===== config.mk =====
export PLATFORM = asap7
export DESIGN_NAME = next_hop_selector
export DESIGN_NICKNAME = d
export VERILOG_FILES = /design/src/rtl/next_hop_selector.sv
export SDC_FILE = /design/constraint.sdc
export NUM_CORES = 1
export LEC_CHECK = 0
export ABC_AREA = 0
export ABC_CLOCK_PERIOD_IN_PS = 1560
export BUFFER_PORTS_ARGS = -buffer_cell BUFx2_ASAP7_75t_R
export CORE_ASPECT_RATIO = 1.4
export CORE_MARGIN = 1
export CORE_UTILIZATION = 56
export CORNER = WC
export DETAILED_ROUTE_END_ITERATION = 10
export PLACE_DENSITY = 0.89
export SLEW_MARGIN = 20
export SYNTH_ARGS = -nofsm -noshare
export SYNTH_HDL_FRONTEND = slang
export SYNTH_SLANG_ARGS = --single-unit

===== constraint.sdc =====
# times in ps, capacitances in fF
create_clock -name clk -period 1560 [get_ports clk]
set_input_delay 156 -clock clk [delete_from_list [all_inputs] [get_ports clk]]
set_output_delay 156 -clock clk [all_outputs]
set_load 2 [all_outputs]

===== src/rtl/next_hop_selector.sv =====
// next_hop_selector
//   Walks the neighbor table once per accepted start pulse, one entry per
//   cycle, and keeps the best eligible neighbor. The best neighbor has the
//   highest Q-value. Among equal Q-values, the one with fewer hops wins.
//   On a full tie, the lower index wins.
//   Optional macro NEXT_HOP_ENERGY_FILTER_EN: an entry is eligible only if
//   mNodeEnergy >= minEnergy (minEnergy is latched at start). When the macro
//   is undefined, every entry is eligible and minEnergy is ignored.
// Ports:
//   clk, nrst (synchronous, active-high reset), start
//   neighborCount, minEnergy           : scan configuration, latched at start
//   rd_en, rd_addr                     : table read port (data returns next cycle)
//   mNodeID/Hops/QValue/Energy         : table read data
//   busy, done, valid                  : status
//   bestID, bestHops, bestQValue, bestIdx : winning entry
module next_hop_selector #(
  parameter int WORD_WIDTH    = 16,
  parameter int MAX_NEIGHBORS = 16,
  parameter int IDX_WIDTH     = $clog2(MAX_NEIGHBORS)
) (
  input  logic                  clk,
  input  logic                  nrst,
  input  logic                  start,
  input  logic [WORD_WIDTH-1:0] neighborCount,
  input  logic [WORD_WIDTH-1:0] minEnergy,
  output logic                  rd_en,
  output logic [IDX_WIDTH-1:0]  rd_addr,
  input  logic [WORD_WIDTH-1:0] mNodeID,
  input  logic [WORD_WIDTH-1:0] mNodeHops,
  input  logic [WORD_WIDTH-1:0] mNodeQValue,
  input  logic [WORD_WIDTH-1:0] mNodeEnergy,
  output logic                  busy,
  output logic                  done,
  output logic                  valid,
  output logic [WORD_WIDTH-1:0] bestID,
  output logic [WORD_WIDTH-1:0] bestHops,
  output logic [WORD_WIDTH-1:0] bestQValue,
  output logic [IDX_WIDTH-1:0]  bestIdx
);

  typedef enum logic [1:0] {IDLE, SCAN, DRAIN, DONE} state_t;

  state_t                 state_q, state_d;
  logic [IDX_WIDTH-1:0]   addr_q;
  logic [IDX_WIDTH-1:0]   last_q, last_d;
  logic [IDX_WIDTH-1:0]   eval_idx_q;
  logic                   eval_q;
  logic                   count_zero;
  logic                   accept;
  logic                   eligible;
  logic                   better;

  assign accept     = (state_q == IDLE) && start;
  assign count_zero = (neighborCount == '0);

  // Last index to read is min(count, MAX_NEIGHBORS) - 1.
  always_comb begin
    last_d = IDX_WIDTH'(MAX_NEIGHBORS - 1);
    if (neighborCount < WORD_WIDTH'(MAX_NEIGHBORS))
      last_d = IDX_WIDTH'(neighborCount - WORD_WIDTH'(1));
  end

  // State register
  always_ff @(posedge clk) begin
    if (nrst) state_q <= IDLE;
    else      state_q <= state_d;
  end

  // Next-state logic
  always_comb begin
    state_d = state_q;
    unique case (state_q)
      IDLE:  if (start) state_d = count_zero ? DONE : SCAN;
      SCAN:  if (addr_q == last_q) state_d = DRAIN;
      DRAIN: state_d = DONE;
      DONE:  state_d = IDLE;
      default: state_d = IDLE;
    endcase
  end

  // Output decode (all derived from registered state)
  always_comb begin
    busy  = (state_q != IDLE);
    done  = (state_q == DONE);
    rd_en = (state_q == SCAN);
  end

  assign rd_addr = addr_q;

`ifdef NEXT_HOP_ENERGY_FILTER_EN
  logic [WORD_WIDTH-1:0] min_energy_q;

  always_ff @(posedge clk) begin
    if (nrst)        min_energy_q <= '0;
    else if (accept) min_energy_q <= minEnergy;
  end

  assign eligible = (mNodeEnergy >= min_energy_q);
`else
  logic unused_energy;
  assign unused_energy = ^{minEnergy, mNodeEnergy};
  assign eligible      = 1'b1;
`endif

  // A strict comparison means an equal entry never displaces the one
  // already held, so the lowest index wins on a full tie.
  assign better = eval_q && eligible &&
                  (!valid ||
                   (mNodeQValue > bestQValue) ||
                   ((mNodeQValue == bestQValue) && (mNodeHops < bestHops)));

  // Read address, evaluation pipeline and best-so-far registers.
  // eval_q/eval_idx_q trail the read strobe by one cycle, matching table latency.
  always_ff @(posedge clk) begin
    if (nrst) begin
      addr_q     <= '0;
      last_q     <= '0;
      eval_q     <= 1'b0;
      eval_idx_q <= '0;
      valid      <= 1'b0;
      bestID     <= '0;
      bestHops   <= '0;
      bestQValue <= '0;
      bestIdx    <= '0;
    end else begin
      eval_q     <= (state_q == SCAN);
      eval_idx_q <= addr_q;
      if (accept) begin
        addr_q     <= '0;
        last_q     <= last_d;
        valid      <= 1'b0;
        bestID     <= '0;
        bestHops   <= '0;
        bestQValue <= '0;
        bestIdx    <= '0;
      end else if ((state_q == SCAN) && (addr_q != last_q)) begin
        addr_q <= addr_q + IDX_WIDTH'(1);
      end
      if (better) begin
        valid      <= 1'b1;
        bestID     <= mNodeID;
        bestHops   <= mNodeHops;
        bestQValue <= mNodeQValue;
        bestIdx    <= eval_idx_q;
      end
    end
  end

endmodule


* Yosys cells after proc, flatten, opt, wreduce, memory -nomap -nowiden
Index checks and enable logic that the tools add are counted.
** Word-level totals
- Output and inout bits :: 60
- Register bits after elaboration :: 68
- Input bits :: 99
- Logic and storage cells :: 49
** Cells by class
- Add/sub/neg operators :: 2
- Mux-type cells :: 13
- Reductions and logical operators :: 13
- Order comparisons :: 3
- Equality and inequality tests :: 8
** Operator list (count)
- 16-bit 2-to-1 mux :: 4
- 16-bit == test :: 1
- 16-bit greater-than comparator :: 1
- 16-bit logical NOT :: 1
- 16-bit < comparator :: 1
- 16-bit by 5-bit < comparator with 1-bit output (second input constant) :: 1
- 4-bit 2-to-1 mux :: 3
- 2-bit case mux with 4 select lines :: 1
- 2-bit 2-to-1 mux :: 3
- 4-bit by 1-bit adder with 4-bit output (second input constant) :: 1
- 2-bit == test (second input constant) :: 2
- 4-bit == test :: 1
- 1-bit logical AND :: 4
- 4-bit != test :: 1
- 2-bit nonzero test :: 2
- 4-bit by 1-bit subtractor with 4-bit output (second input constant) :: 1
- 2-bit by 1-bit == test with 1-bit output (second input constant) :: 1
- 2-bit logical NOT :: 1
- 1-bit logical OR :: 2
- 1-bit 2-to-1 mux :: 2
- 2-bit by 1-bit != test with 1-bit output (second input constant) :: 1
- 2-bit != test (second input constant) :: 1
- 2-bit AND reduction :: 1
- 2-bit OR reduction :: 1
- 1-bit logical NOT :: 1

* Longest topological paths before layout
Gate-level depths: netlist (run 1).
- Depth after elaboration :: 5
- Gate-level depth with buffers :: 9
- Mapped depth without buffers :: 7

* Worst setup path after synthesis (run 1)
OpenSTA, ideal clock, no wires.
- Kind :: in2reg
- Start :: input mNodeHops[15]
- End :: register bestHops[0]
- Required time :: 1531.9 ps
- Arrival :: 542.8 ps
- Path buffers :: 2
- Stages :: 9
- Library setup time :: 28.1 ps
- Slack :: 989.1 ps
- Path through :: XNOR2x1 -> OR5x1 -> OR3x1 -> OA31x2 -> AO32x1 -> BUFx6f -> NOR2x2 -> BUFx6f -> AO21x2
** Between the ends
- Cells in the longest elaborated chain, start to end :: 5
- Elaborated cells between the ends (all ways) :: 6
- Those cells by class :: order compare: 1; mux: 1; reduce/logical: 4
** Ends and longest elaborated chain
- start, declared :: RTL line 29 : input logic [WORD_WIDTH-1:0] mNodeHops,
- 16-bit < comparator (*) :: RTL line 110 : ((mNodeQValue == bestQValue) && (mNodeHops < bestHops)));
- 1-bit logical AND (*) :: RTL line 110
- 1-bit logical OR (*) :: RTL line 109 : (mNodeQValue > bestQValue) ||
- 1-bit logical AND (*) :: RTL line 107 : assign better = eval_q && eligible &&
- 16-bit 2-to-1 mux or 2-bit nonzero test (tied branches)
- end signal, assigned :: RTL line 142 : bestHops <= mNodeHops;
- end, declared :: RTL line 36 : output logic [WORD_WIDTH-1:0] bestHops,
Mark *: on every way between the ends. The rest lies on a longest branch, timed or not.
A chain may end at the register's enable or synchronous reset.

* Final worst setup path (run 1)
- Start :: register bestHops[15]
- End :: register bestQValue[2]
** Between the ends
- Cells in the longest elaborated chain, start to end :: 5
- Elaborated cells between the ends (all ways) :: 6
- Those cells by class :: order compare: 1; mux: 1; reduce/logical: 4
** Ends and longest elaborated chain
- 16-bit < comparator (*) :: RTL line 110
- 1-bit logical AND (*) :: RTL line 110
- 1-bit logical OR (*) :: RTL line 109
- 1-bit logical AND (*) :: RTL line 107
- 16-bit 2-to-1 mux or 2-bit nonzero test (tied branches)
- end signal, assigned :: RTL line 143 : bestQValue <= mNodeQValue;
- end, declared :: RTL line 37 : output logic [WORD_WIDTH-1:0] bestQValue,
Marked as above.

==> qor.yml, run 1 <==
clock_network:
  clock_latency_ps: 92
  numCtsBuffers: 9
  clk_pin_slew_ps: 32
  cts_buffer_depth: 2
  cts_sinks: 68
  cts_resized: 0
  cts_setup_buffers: 0
  cts_hold_buf: 0
  clockRootBuffer: "BUFx4"
  cts_tree: "done"
  htree_levels: 3
logic_synthesis:
  synth-async-reset-ratio_pct: 0
  synth_area_sq_um: 58.31
  syn_inst: 456
  synth_area_leader_cell: "DFFHQNx1"
  synth_top_area_share_pct: 34.01
  synth_common_cells: "DFFHQNx1 (68), INVx1 (68), NOR2x1 (63), OA211x2 (61), AO21x2 (50)"
  synth_simple_gate_area_share_pct: 17.20
  synth_area_per_cell_sq_um: 0.1279
  synth_comb_area_leader: "compound AO/OA/AOI/OAI gates"
  syn_nets: 555
  ys_types: 38
  ys_seq_area_share_pct: 34.01
  synth_xor_xnor_area_share_pct: 7.277
  synth_ff_type: "DFFHQNx1"
  ys_warn_count: 1
  synth_fa_ha_area_share_pct: 0.6752
  ys_ff_latch: 68
  synth_compound_area_share_pct: 29.33
  synthTopCellsByArea: "DFFHQNx1 (34%), OA211x2 (12%), NOR2x1 (9.5%)"
job:
  maxCapViolations: 0
setup_path:
  r2r_cells: 8
  crit_type: "flip-flop to flip-flop"
  end_kind: "flip-flop"
  critPathLaunchType: "flip-flop"
  slowest_delay_ps: 124
  path_delay_family: "simple AND/OR/NAND/NOR gates"
  startpoint: "bestHops[15]$_SDFFE_PP0P_"
  critPathMaxFanout: 35
  reg2reg_from: "bestHops[15]$_SDFFE_PP0P_"
  path_cells: "XNOR2x1, OR5x1, OR3x1, OA31x2, AO32x2, NOR2x2, BUFx2, AO21x2"
  arrival_ps: 731
  critPathCapture: "bestQValue[2]$_SDFFE_PP0P_"
  cp_num_buf_inv: 1
  r2r_end: "bestQValue[2]$_SDFFE_PP0P_"
  slowest_stage: "BUFx2"
  cp.depth: 8
  rrSetupSlack_ps: 899
  cp.required_ps: 1630
placement:
  place_hpwl_um: 896.7
  place_inst: 644
  portBuffers: 126
  gp_congestion: 0.5363
detailed_routing:
  drtAntennaViolNets: 0
  vias: 4471
  via_per_inst: 6.774
  wl_per_cell_um: 1.864
  first_pass_iters: 3
  drt_iter0_drc: 136
  wirelength_um: 1230
  drc: 0
floorplanning:
  coreArea_sq_um: 102.0
  num_rows: 44
  chipHeight_um: 14.07
  initial_core_util_pct: 57.16
  io_pins: 159
  die_w_um: 10.62
  dieArea_sq_um: 149.5
power_and_ir_drop:
  finalPower_uw: 112.9
  vdd_ir_drop_max_v: 0.0005605
  leakagePower_nw: 951.0
  powerDensity_nw_per_um2: 1632
global_routing:
  grt.total_usage_pct: 10.05
  grt_overflow: 0
  grt_pass1_wl_um: 1924
  grt_max_degree: 56
  grt_pass1_vias: 4526
finish:
  syn2layout_area_growth_pct: 18.61
  final_cells: 660
  drive_gt1_share_pct: 54.20
  diodes: 0
  nets: 666
  post-route-util_pct: 67.80
min_path:
  hold_path_class: "flip-flop to flip-flop"
  min_from: "valid$_SDFFE_PP0P_"
sta:
  fin_setup_tns_ps: 0
  final.setup_skew_ps: 7.220
  fmax_mhz: 1512
  rsz0062_at_grt: "false"
  setup_viol: 0
  finalMaxSlewViolations: 0
  tightestPinTransition_ps: 241.5
  min_period_over_period_pct: 42.40
  fin_crit_ps: 661.5
  hold_viol: 0
  relSlewSlack_pct: 24.53
outcome:
  status: "finished clean"
==> state kept, by name, indices dropped and copies added, names as in the netlist <==
name / cells
bestHops: 16
bestID: 16
bestIdx: 4
bestQValue: 16
eval_idx_q: 4
eval_q: 1
last_q: 4
rd_addr: 4
state_q: 2
valid: 1
==> area by class of cell <==
type	instances	area, sq um
clock buffers	15	2.070
clock inverters	1	0.07290
fillers	540	32.85
inverters	68	2.989
multi-input cells	288	31.78
flip-flops and latches	68	19.83
well taps	88	2.566
repair buffers	132	9.842
==> metal layers <==
layer | up-vias | routed length [um] | part of all wire, % | GRT usage, %
M3 | 249 | 641 | 52 | 21.51
M6 | 0 | 0 | 0 | 0
M2 | 2376 | 396 | 32 | 18.14
M1 | 1769 | - | - | -
M4 | 77 | 114 | 9.3 | 3.749
M5 | 0 | 78 | 6.3 | 5.476
M7 | - | 0 | 0 | 0
==> worst min-delay path by stage <==
stage | end | slack, ps | cells past startpoint
4_1_cts | valid$_SDFFE_PP0P_ | 84 | 1
3_3_place_gp | valid$_SDFFE_PP0P_ | 83 | 1
6_report | valid$_SDFFE_PP0P_ | 83 | 1
2_1_floorplan | valid$_SDFFE_PP0P_ | 78 | 1
3_5_place_dp | valid$_SDFFE_PP0P_ | 83 | 1
5_1_grt | valid$_SDFFE_PP0P_ | 85 | 1
==> placed cells by master (no fill, tap or decap), types with 4 or more instances in the layout <==
master	n
AND2x2	8
AND3x1	7
AND4x1	6
AO21x1	6
AO21x2	50
AO22x1	5
AOI211x1	4
AOI21x1	6
BUFx2	130
BUFx4	9
DFFHQNx1	68
INVx1	67
NAND2x1	4
NOR2x1	63
OA211x2	61
OR2x2	9
OR3x1	5
OR4x1	4
XNOR2x2	5
XOR2x2	16
==> through the flow <==
| stage | worst slack (ps) | hold slack (ps) | cell area, sq um |
|---|---|---|---|
| after floorplan | 989.1 | 78.40 | 58.31 |
| after global placement | 830.0 | 83.38 | 66.66 |
| after detailed placement | 826.6 | 83.25 | 67.01 |
| after CTS | 895.4 | 84.02 | 69.15 |
| after global routing | 872.9 | 85.20 | 69.15 |
| final | 898.5 | 83.50 | 69.15 |
==> kinds of logic after synthesis <==
family / Yosys count
AOI/OAI and AO/OA: 148
xor gates and xnor gates: 26
adders and majority gates: 3
buffers and inverters: 100
DFF: 68
and+or+nand+nor: 111
==> where the power goes <==
part / internal (mW) / switching [mW] / leakage, nW
clock network: 0.0198 / 0.0142 / 39.0
logic: 0.0144 / 0.0142 / 735
registers: 0.0458 / 0.00346 / 177
Power figures use the tool's default switching activity.
==> run 2: changes to the inputs <==
- ABC_AREA: 0 -> 1
- ABC_CLOCK_PERIOD_IN_PS: 1560 -> 585
- CORE_UTILIZATION: 56 -> 50
- PLACE_DENSITY: 0.89 -> 0.81
- clock period: 1560 -> 585 ps (I/O delays scaled with it)
==> run 2 against run 1 <==
  * Synthesized cell count is 21% higher
  * Combinational power grew to 5.3 times the previous value
  * Synthesized area is 37% higher
  * Total power grew to 3.4 times the previous value
  * Largest power group is now combinational logic
  * Clock-buffer cell count stayed put
  * Via count is 9.3% higher
  * Largest cell class unchanged
  * Setup slack worse by 850 ps
  * Clock power grew to 2.7 times the previous value
  * Hold slack worse by 76 ps
  * Fmax is 24% higher
  * Register-to-register slack worse by 850 ps
==> qor.yml, run 2 <==
detailed_routing:
  vias: 4888
  first_pass_iters: 3
  via_per_inst: 6.050
  drc: 0
  drtAntennaViolNets: 0
  wl_m2_um: 471
  drt_iter0_drc: 55
  wl_per_cell_um: 1.804
  wirelength_um: 1458
  wl_m3_um: 801
  wl_m4_um: 92
outcome:
  status: "finished clean"
logic_synthesis:
  yosysMostFrequentCell: "INVx1"
  synth_area_leader_cell: "DFFHQNx1"
  synth_ff_type: "DFFHQNx1"
  synthTopCellsByArea: "DFFHQNx1 (25%), NAND3x1 (17%), NAND2x2 (10%)"
  synth_top_area_share_pct: 24.89
  syn_nets: 649
  syn_inst: 550
  ys_ff_latch: 68
  synth-async-reset-ratio_pct: 0
  ys_types: 37
  ys_seq_area_share_pct: 24.89
  ys_warn_count: 1
  synth_area_sq_um: 79.65
  synth_common_cells: "INVx1 (90), NAND3x1 (85), DFFHQNx1 (68), NAND2x2 (56), NAND2x1 (31)"
  synth_area_per_cell_sq_um: 0.1448
placement:
  gp_congestion: 0.5421
  post-place-ws_ps: 57.36
  place_hpwl_um: 1161
  portBuffers: 126
sta:
  final.setup_skew_ps: 6.893
  tightestPinTransition_ps: 183.8
  fin_setup_tns_ps: 0
  setup_viol: 0
  min_period_over_period_pct: 91.32
  final.setup.worst_slack_ps: 50.78
  fin_crit_ps: 534.2
  fmax_mhz: 1872
  relSlewSlack_pct: 42.58
  rsz0062_at_grt: "false"
  hold_viol: 0
  finalMaxSlewViolations: 0
setup_path:
  rrSetupSlack_ps: 51
  startpoint: "bestQValue[11]$_SDFFE_PP0P_"
  critPathMaxFanout: 11
  critPathLaunchType: "flip-flop"
  end_kind: "flip-flop"
  reg2reg_from: "bestQValue[11]$_SDFFE_PP0P_"
  r2r_cells: 13
  critPathCapture: "bestID[4]$_SDFFE_PP0P_"
  r2r_end: "bestID[4]$_SDFFE_PP0P_"
  arrival_ps: 604
  cp.required_ps: 655
  crit_type: "flip-flop to flip-flop"
clock_network:
  cts_sinks: 68
  numCtsBuffers: 9
  htree_levels: 3
  clk_pin_slew_ps: 35
  cts_tree: "done"
  cts_setup_buffers: 0
  cts_hold_buf: 2
  clock_latency_ps: 91
  clockRootBuffer: "BUFx4"
  cts_resized: 0
  cts_buffer_depth: 2
floorplanning:
  num_rows: 55
  die_w_um: 12.67
  coreArea_sq_um: 158.0
  chipHeight_um: 16.93
  initial_core_util_pct: 50.42
  io_pins: 159
  dieArea_sq_um: 214.5
power_and_ir_drop:
  leakagePower_nw: 1065
  powerDensity_nw_per_um2: 4167
  vdd_ir_drop_max_v: 0.001683
  finalPower_uw: 385.8
finish:
  drive_gt1_share_pct: 46.85
  layout.cells.most_common: "BUFx2"
  nets: 792
  reg.largest.list: "bestHops (16), bestID (16), bestQValue (16)"
  post-route-util_pct: 58.60
  syn2layout_area_growth_pct: 16.22
  diodes: 0
  final_cell_mix: "BUFx2 (147), INVx1 (90), NAND3x1 (85)"
global_routing:
  grt_max_degree: 34
  grt_overflow: 0
  grt_pass1_wl_um: 2330
  grt_pass1_vias: 5041
  grt.total_usage_pct: 8.350
job:
  maxCapViolations: 0
min_path:
  hold_path_class: "primary input to flip-flop"
[run 2: worst min-delay path by stage]
stage                  startpoint                    endpoint  slack (ps)  cells past startpoint
6_report              mNodeID[15]     bestID[15]$_SDFFE_PP0P_           7                      3
3_5_place_dp   valid$_SDFFE_PP0P_          valid$_SDFFE_PP0P_          88                      1
3_3_place_gp   valid$_SDFFE_PP0P_          valid$_SDFFE_PP0P_          87                      1
4_1_cts                mNodeID[3]      bestID[3]$_SDFFE_PP0P_         0.2                      3
2_1_floorplan      mNodeQValue[1]  bestQValue[1]$_SDFFE_PP0P_          70                      2
5_1_grt              mNodeHops[0]    bestHops[0]$_SDFFE_PP0P_         0.6                      3
[run 2: cells by family after synthesis]
logic type	count (synthesis)	synth area share, %
fa+ha+maj	7	1.153
compound gates	54	8.201
simple gates	263	47.72
flops	68	24.89
xor+xnor	34	6.938
buf+inv	124	11.09
[run 2: through the flow]
stage	hold WS, ps	instances	cell area, sq um
after floorplan	70.22	550	79.65
after global placement	87.00	777	89.33
after detailed placement	88.28	777	89.33
after CTS	0.1936	795	91.62
after global routing	0.5614	808	92.57
final	7.168	808	92.57
[run 2: cell type report]
cell class                      count  area, sq um
Sequential cell                    68        19.83
Clock buffer                       15        2.070
Timing Repair Buffer              157        11.84
Fill cell                         769        65.41
Clock inverter                      1      0.07290
Inverter                           99        4.564
Tap cell                          110        3.208
Multi-Input combinational cell    358        50.99
[run 2: metal layers]
layer	global-route usage (%)	part of all wire [%]	up-vias
M6	0	0	0
M5	3.429	6.3	2
M4	2.657	6.3	96
M1	-	-	1982
M3	18.85	55	209
M2	15.45	32	2599
M7	0	0	-
[run 2: power breakdown]
part           total (mW)  switching [mW]  leakage (nW)  internal, mW
registers           0.138         0.00994           176         0.128
clock network      0.0929          0.0400          39.0        0.0529
logic               0.155          0.0963           850        0.0574
[run 2: worst max-delay path, cell delays in order, from the launching register on]
cell and delay, ps:
DFFHQNx1 107, XNOR2x1 51, NOR2x2 30, NAND2x2 26, NOR2x2 27, INVx4 22
NOR2x2 22, INVx2 14, OAI21x1 18, AOI21x1 26, BUFx6f 47, BUFx3 68
NAND3x2 28, NAND2x2 19
==> run 3: changes to the inputs <==
- CORE_UTILIZATION: 50 -> 40
- PLACE_DENSITY: 0.81 -> 0.67
==> run 3 against run 2 <==
  * Critical path depth decreased by 2
  * Sequential share of layout area about the same
  * Largest cell class unchanged
  * Register-to-register slack got worse by 8 ps
  * Die area increased by 21%
  * Largest power group unchanged
  * Final cell count increased by 0.99%
  * Utilization decreased by 11 points
  * First-iteration DRC count increased by 110%
  * Via count decreased by 0.53%
  * Fmax decreased by 1.6%
  * Clock-buffer cell count unchanged
  * Clock skew decreased by 0.19 ps
==> qor.yml, run 3 (synthesized netlist as in run 2, its figures left out) <==
outcome:
  status: "finished clean"
sta:
  finalMaxSlewViolations: 0
  tightestPinTransition_ps: 188.7
  fmax_mhz: 1843
  timing.hold.ws_ps: 7.715
  rsz0062_at_grt: "false"
  final.setup.worst_slack_ps: 42.36
  relSlewSlack_pct: 41.03
  setup_viol: 0
  final.setup_skew_ps: 6.701
  fin_crit_ps: 542.6
  min_period_over_period_pct: 92.76
  fin_setup_tns_ps: 0
  hold_viol: 0
finish:
  final_cell_mix: "BUFx2 (149), INVx1 (90), NAND3x1 (85)"
  reg.largest.list: "bestHops (16), bestID (16), bestQValue (16)"
  multi_input_area_sq_um: 50.99
  fill_cells: 947
  regArea_sq_um: 19.83
  post-route-util_pct: 47.26
  nets: 789
  drive_gt1_share_pct: 46.54
  diodes: 0
  syn2layout_area_growth_pct: 16.09
  layout.cells.most_common: "BUFx2"
detailed_routing:
  wl_m4_um: 105
  wl_m2_um: 508
  drt_iter0_drc: 117
  wl_per_cell_um: 1.756
  first_pass_iters: 4
  wirelength_um: 1433
  wl_m3_um: 737
  drc: 0
  via_per_inst: 5.958
  drtAntennaViolNets: 0
  vias: 4862
setup_path:
  crit_type: "flip-flop to flip-flop"
  end_kind: "flip-flop"
  path_delay_family: "simple AND/OR/NAND/NOR gates"
  arrival_ps: 613
  reg2reg_from: "bestQValue[15]$_SDFFE_PP0P_"
  cp.required_ps: 656
  path_cells: "XNOR2x2, NOR2x2, NAND2x2, NOR2x2, INVx4, NOR2x2, AOI21x1, OAI21x1, BUFx3, NAND3x1, NAND2x2"
  slowest_delay_ps: 98
  slowest_stage: "DFFHQNx1"
  startpoint: "bestQValue[15]$_SDFFE_PP0P_"
  critPathMaxFanout: 12
  cp_num_buf_inv: 2
  critPathLaunchType: "flip-flop"
  crit_top_cell: "NOR2x2"
clock_network:
  clock_latency_ps: 93
  cts_tree: "done"
  htree_levels: 3
  numCtsBuffers: 9
  cts_resized: 0
  clockRootBuffer: "BUFx4"
  cts_buffer_depth: 2
  cts_sinks: 68
  cts_setup_buffers: 0
  clk_pin_slew_ps: 35
placement:
  gp_congestion: 0.5743
  post-place-ws_ps: 45.61
  place_hpwl_um: 1128
  portBuffers: 126
floorplanning:
  die_w_um: 13.93
  num_rows: 61
  initial_core_util_pct: 40.71
  io_pins: 159
  coreArea_sq_um: 195.7
  dieArea_sq_um: 260.4
  chipHeight_um: 18.70
global_routing:
  grt_overflow: 0
  grt_pass1_vias: 5013
  grt_max_degree: 37
  grt_pass1_wl_um: 2344
  grt.total_usage_pct: 7.030
power_and_ir_drop:
  powerDensity_nw_per_um2: 4056
  finalPower_uw: 375.0
  vdd_ir_drop_max_v: 0.001375
  leakagePower_nw: 1052
job:
  maxCapViolations: 0
min_path:
  hold_path_class: "primary input to flip-flop"
  min_from: "mNodeHops[1]"
[run 3: cell count changes in the layout (fill, tap and decap cells not counted)]
cell | before | now
BUFx3 | 6 | 2
BUFx2 | 147 | 149
BUFx4f | 2 | 0
BUFx10 | 2 | 1
BUFx5 | 2 | 3
BUFx6f | 3 | 4
INVx3 | 1 | 0
[run 3: path summary, 6_finish.rpt]
path	cells past startpoint	end	slack, ps
setup / recovery	11	bestQValue[3]$_SDFFE_PP0P_	42
hold / removal	3	bestHops[1]$_SDFFE_PP0P_	8
setup reg to reg	11	bestQValue[3]$_SDFFE_PP0P_	42
hold reg to reg	1	valid$_SDFFE_PP0P_	88
[run 3: what timing repair did]
| item | CTS | global route |
|---|---|---|
| setup endpoints to repair | 0 | 0 |
| hold buffers | 10 | 8 |
| endpoints found under the hold margin | 10 | 8 |
[run 3: tightest hold or removal path, stage by stage]
cell	delay (ps)
BUFx2	31
NAND3x2	23
NAND2x2	12
[run 3: power by group]
part / internal, mW / switching, mW
Sequential: 0.128 / 0.00985
Combinational: 0.0565 / 0.0955
Clock: 0.0457 / 0.0381
Total: 0.231 / 0.143
[run 3: cell type report]
type / count / share of cell area (%)
multi-input combinational: 358 / 55.14
timing repair buffer: 154 / 12.63
sequential: 68 / 21.44
clock buffer: 15 / 2.003
inverter: 99 / 4.935
tap: 122 / 3.847
[run 3: per-stage QoR]
stage	instances	instance area (sq um)
floorplan	550	79.65
global placement	783	89.30
detailed placement	783	89.30
CTS	808	91.88
global route	816	92.47
finish	816	92.47
[run 3: per-layer routing]
metal,track usage (%),share of wire (%),vias up
M7,0,0,-
M6,0,0,0
M5,3.168,5.7,0
M4,2.332,7.3,73
M3,14.67,51,204
M2,14.15,35,2605
M1,-,-,1980
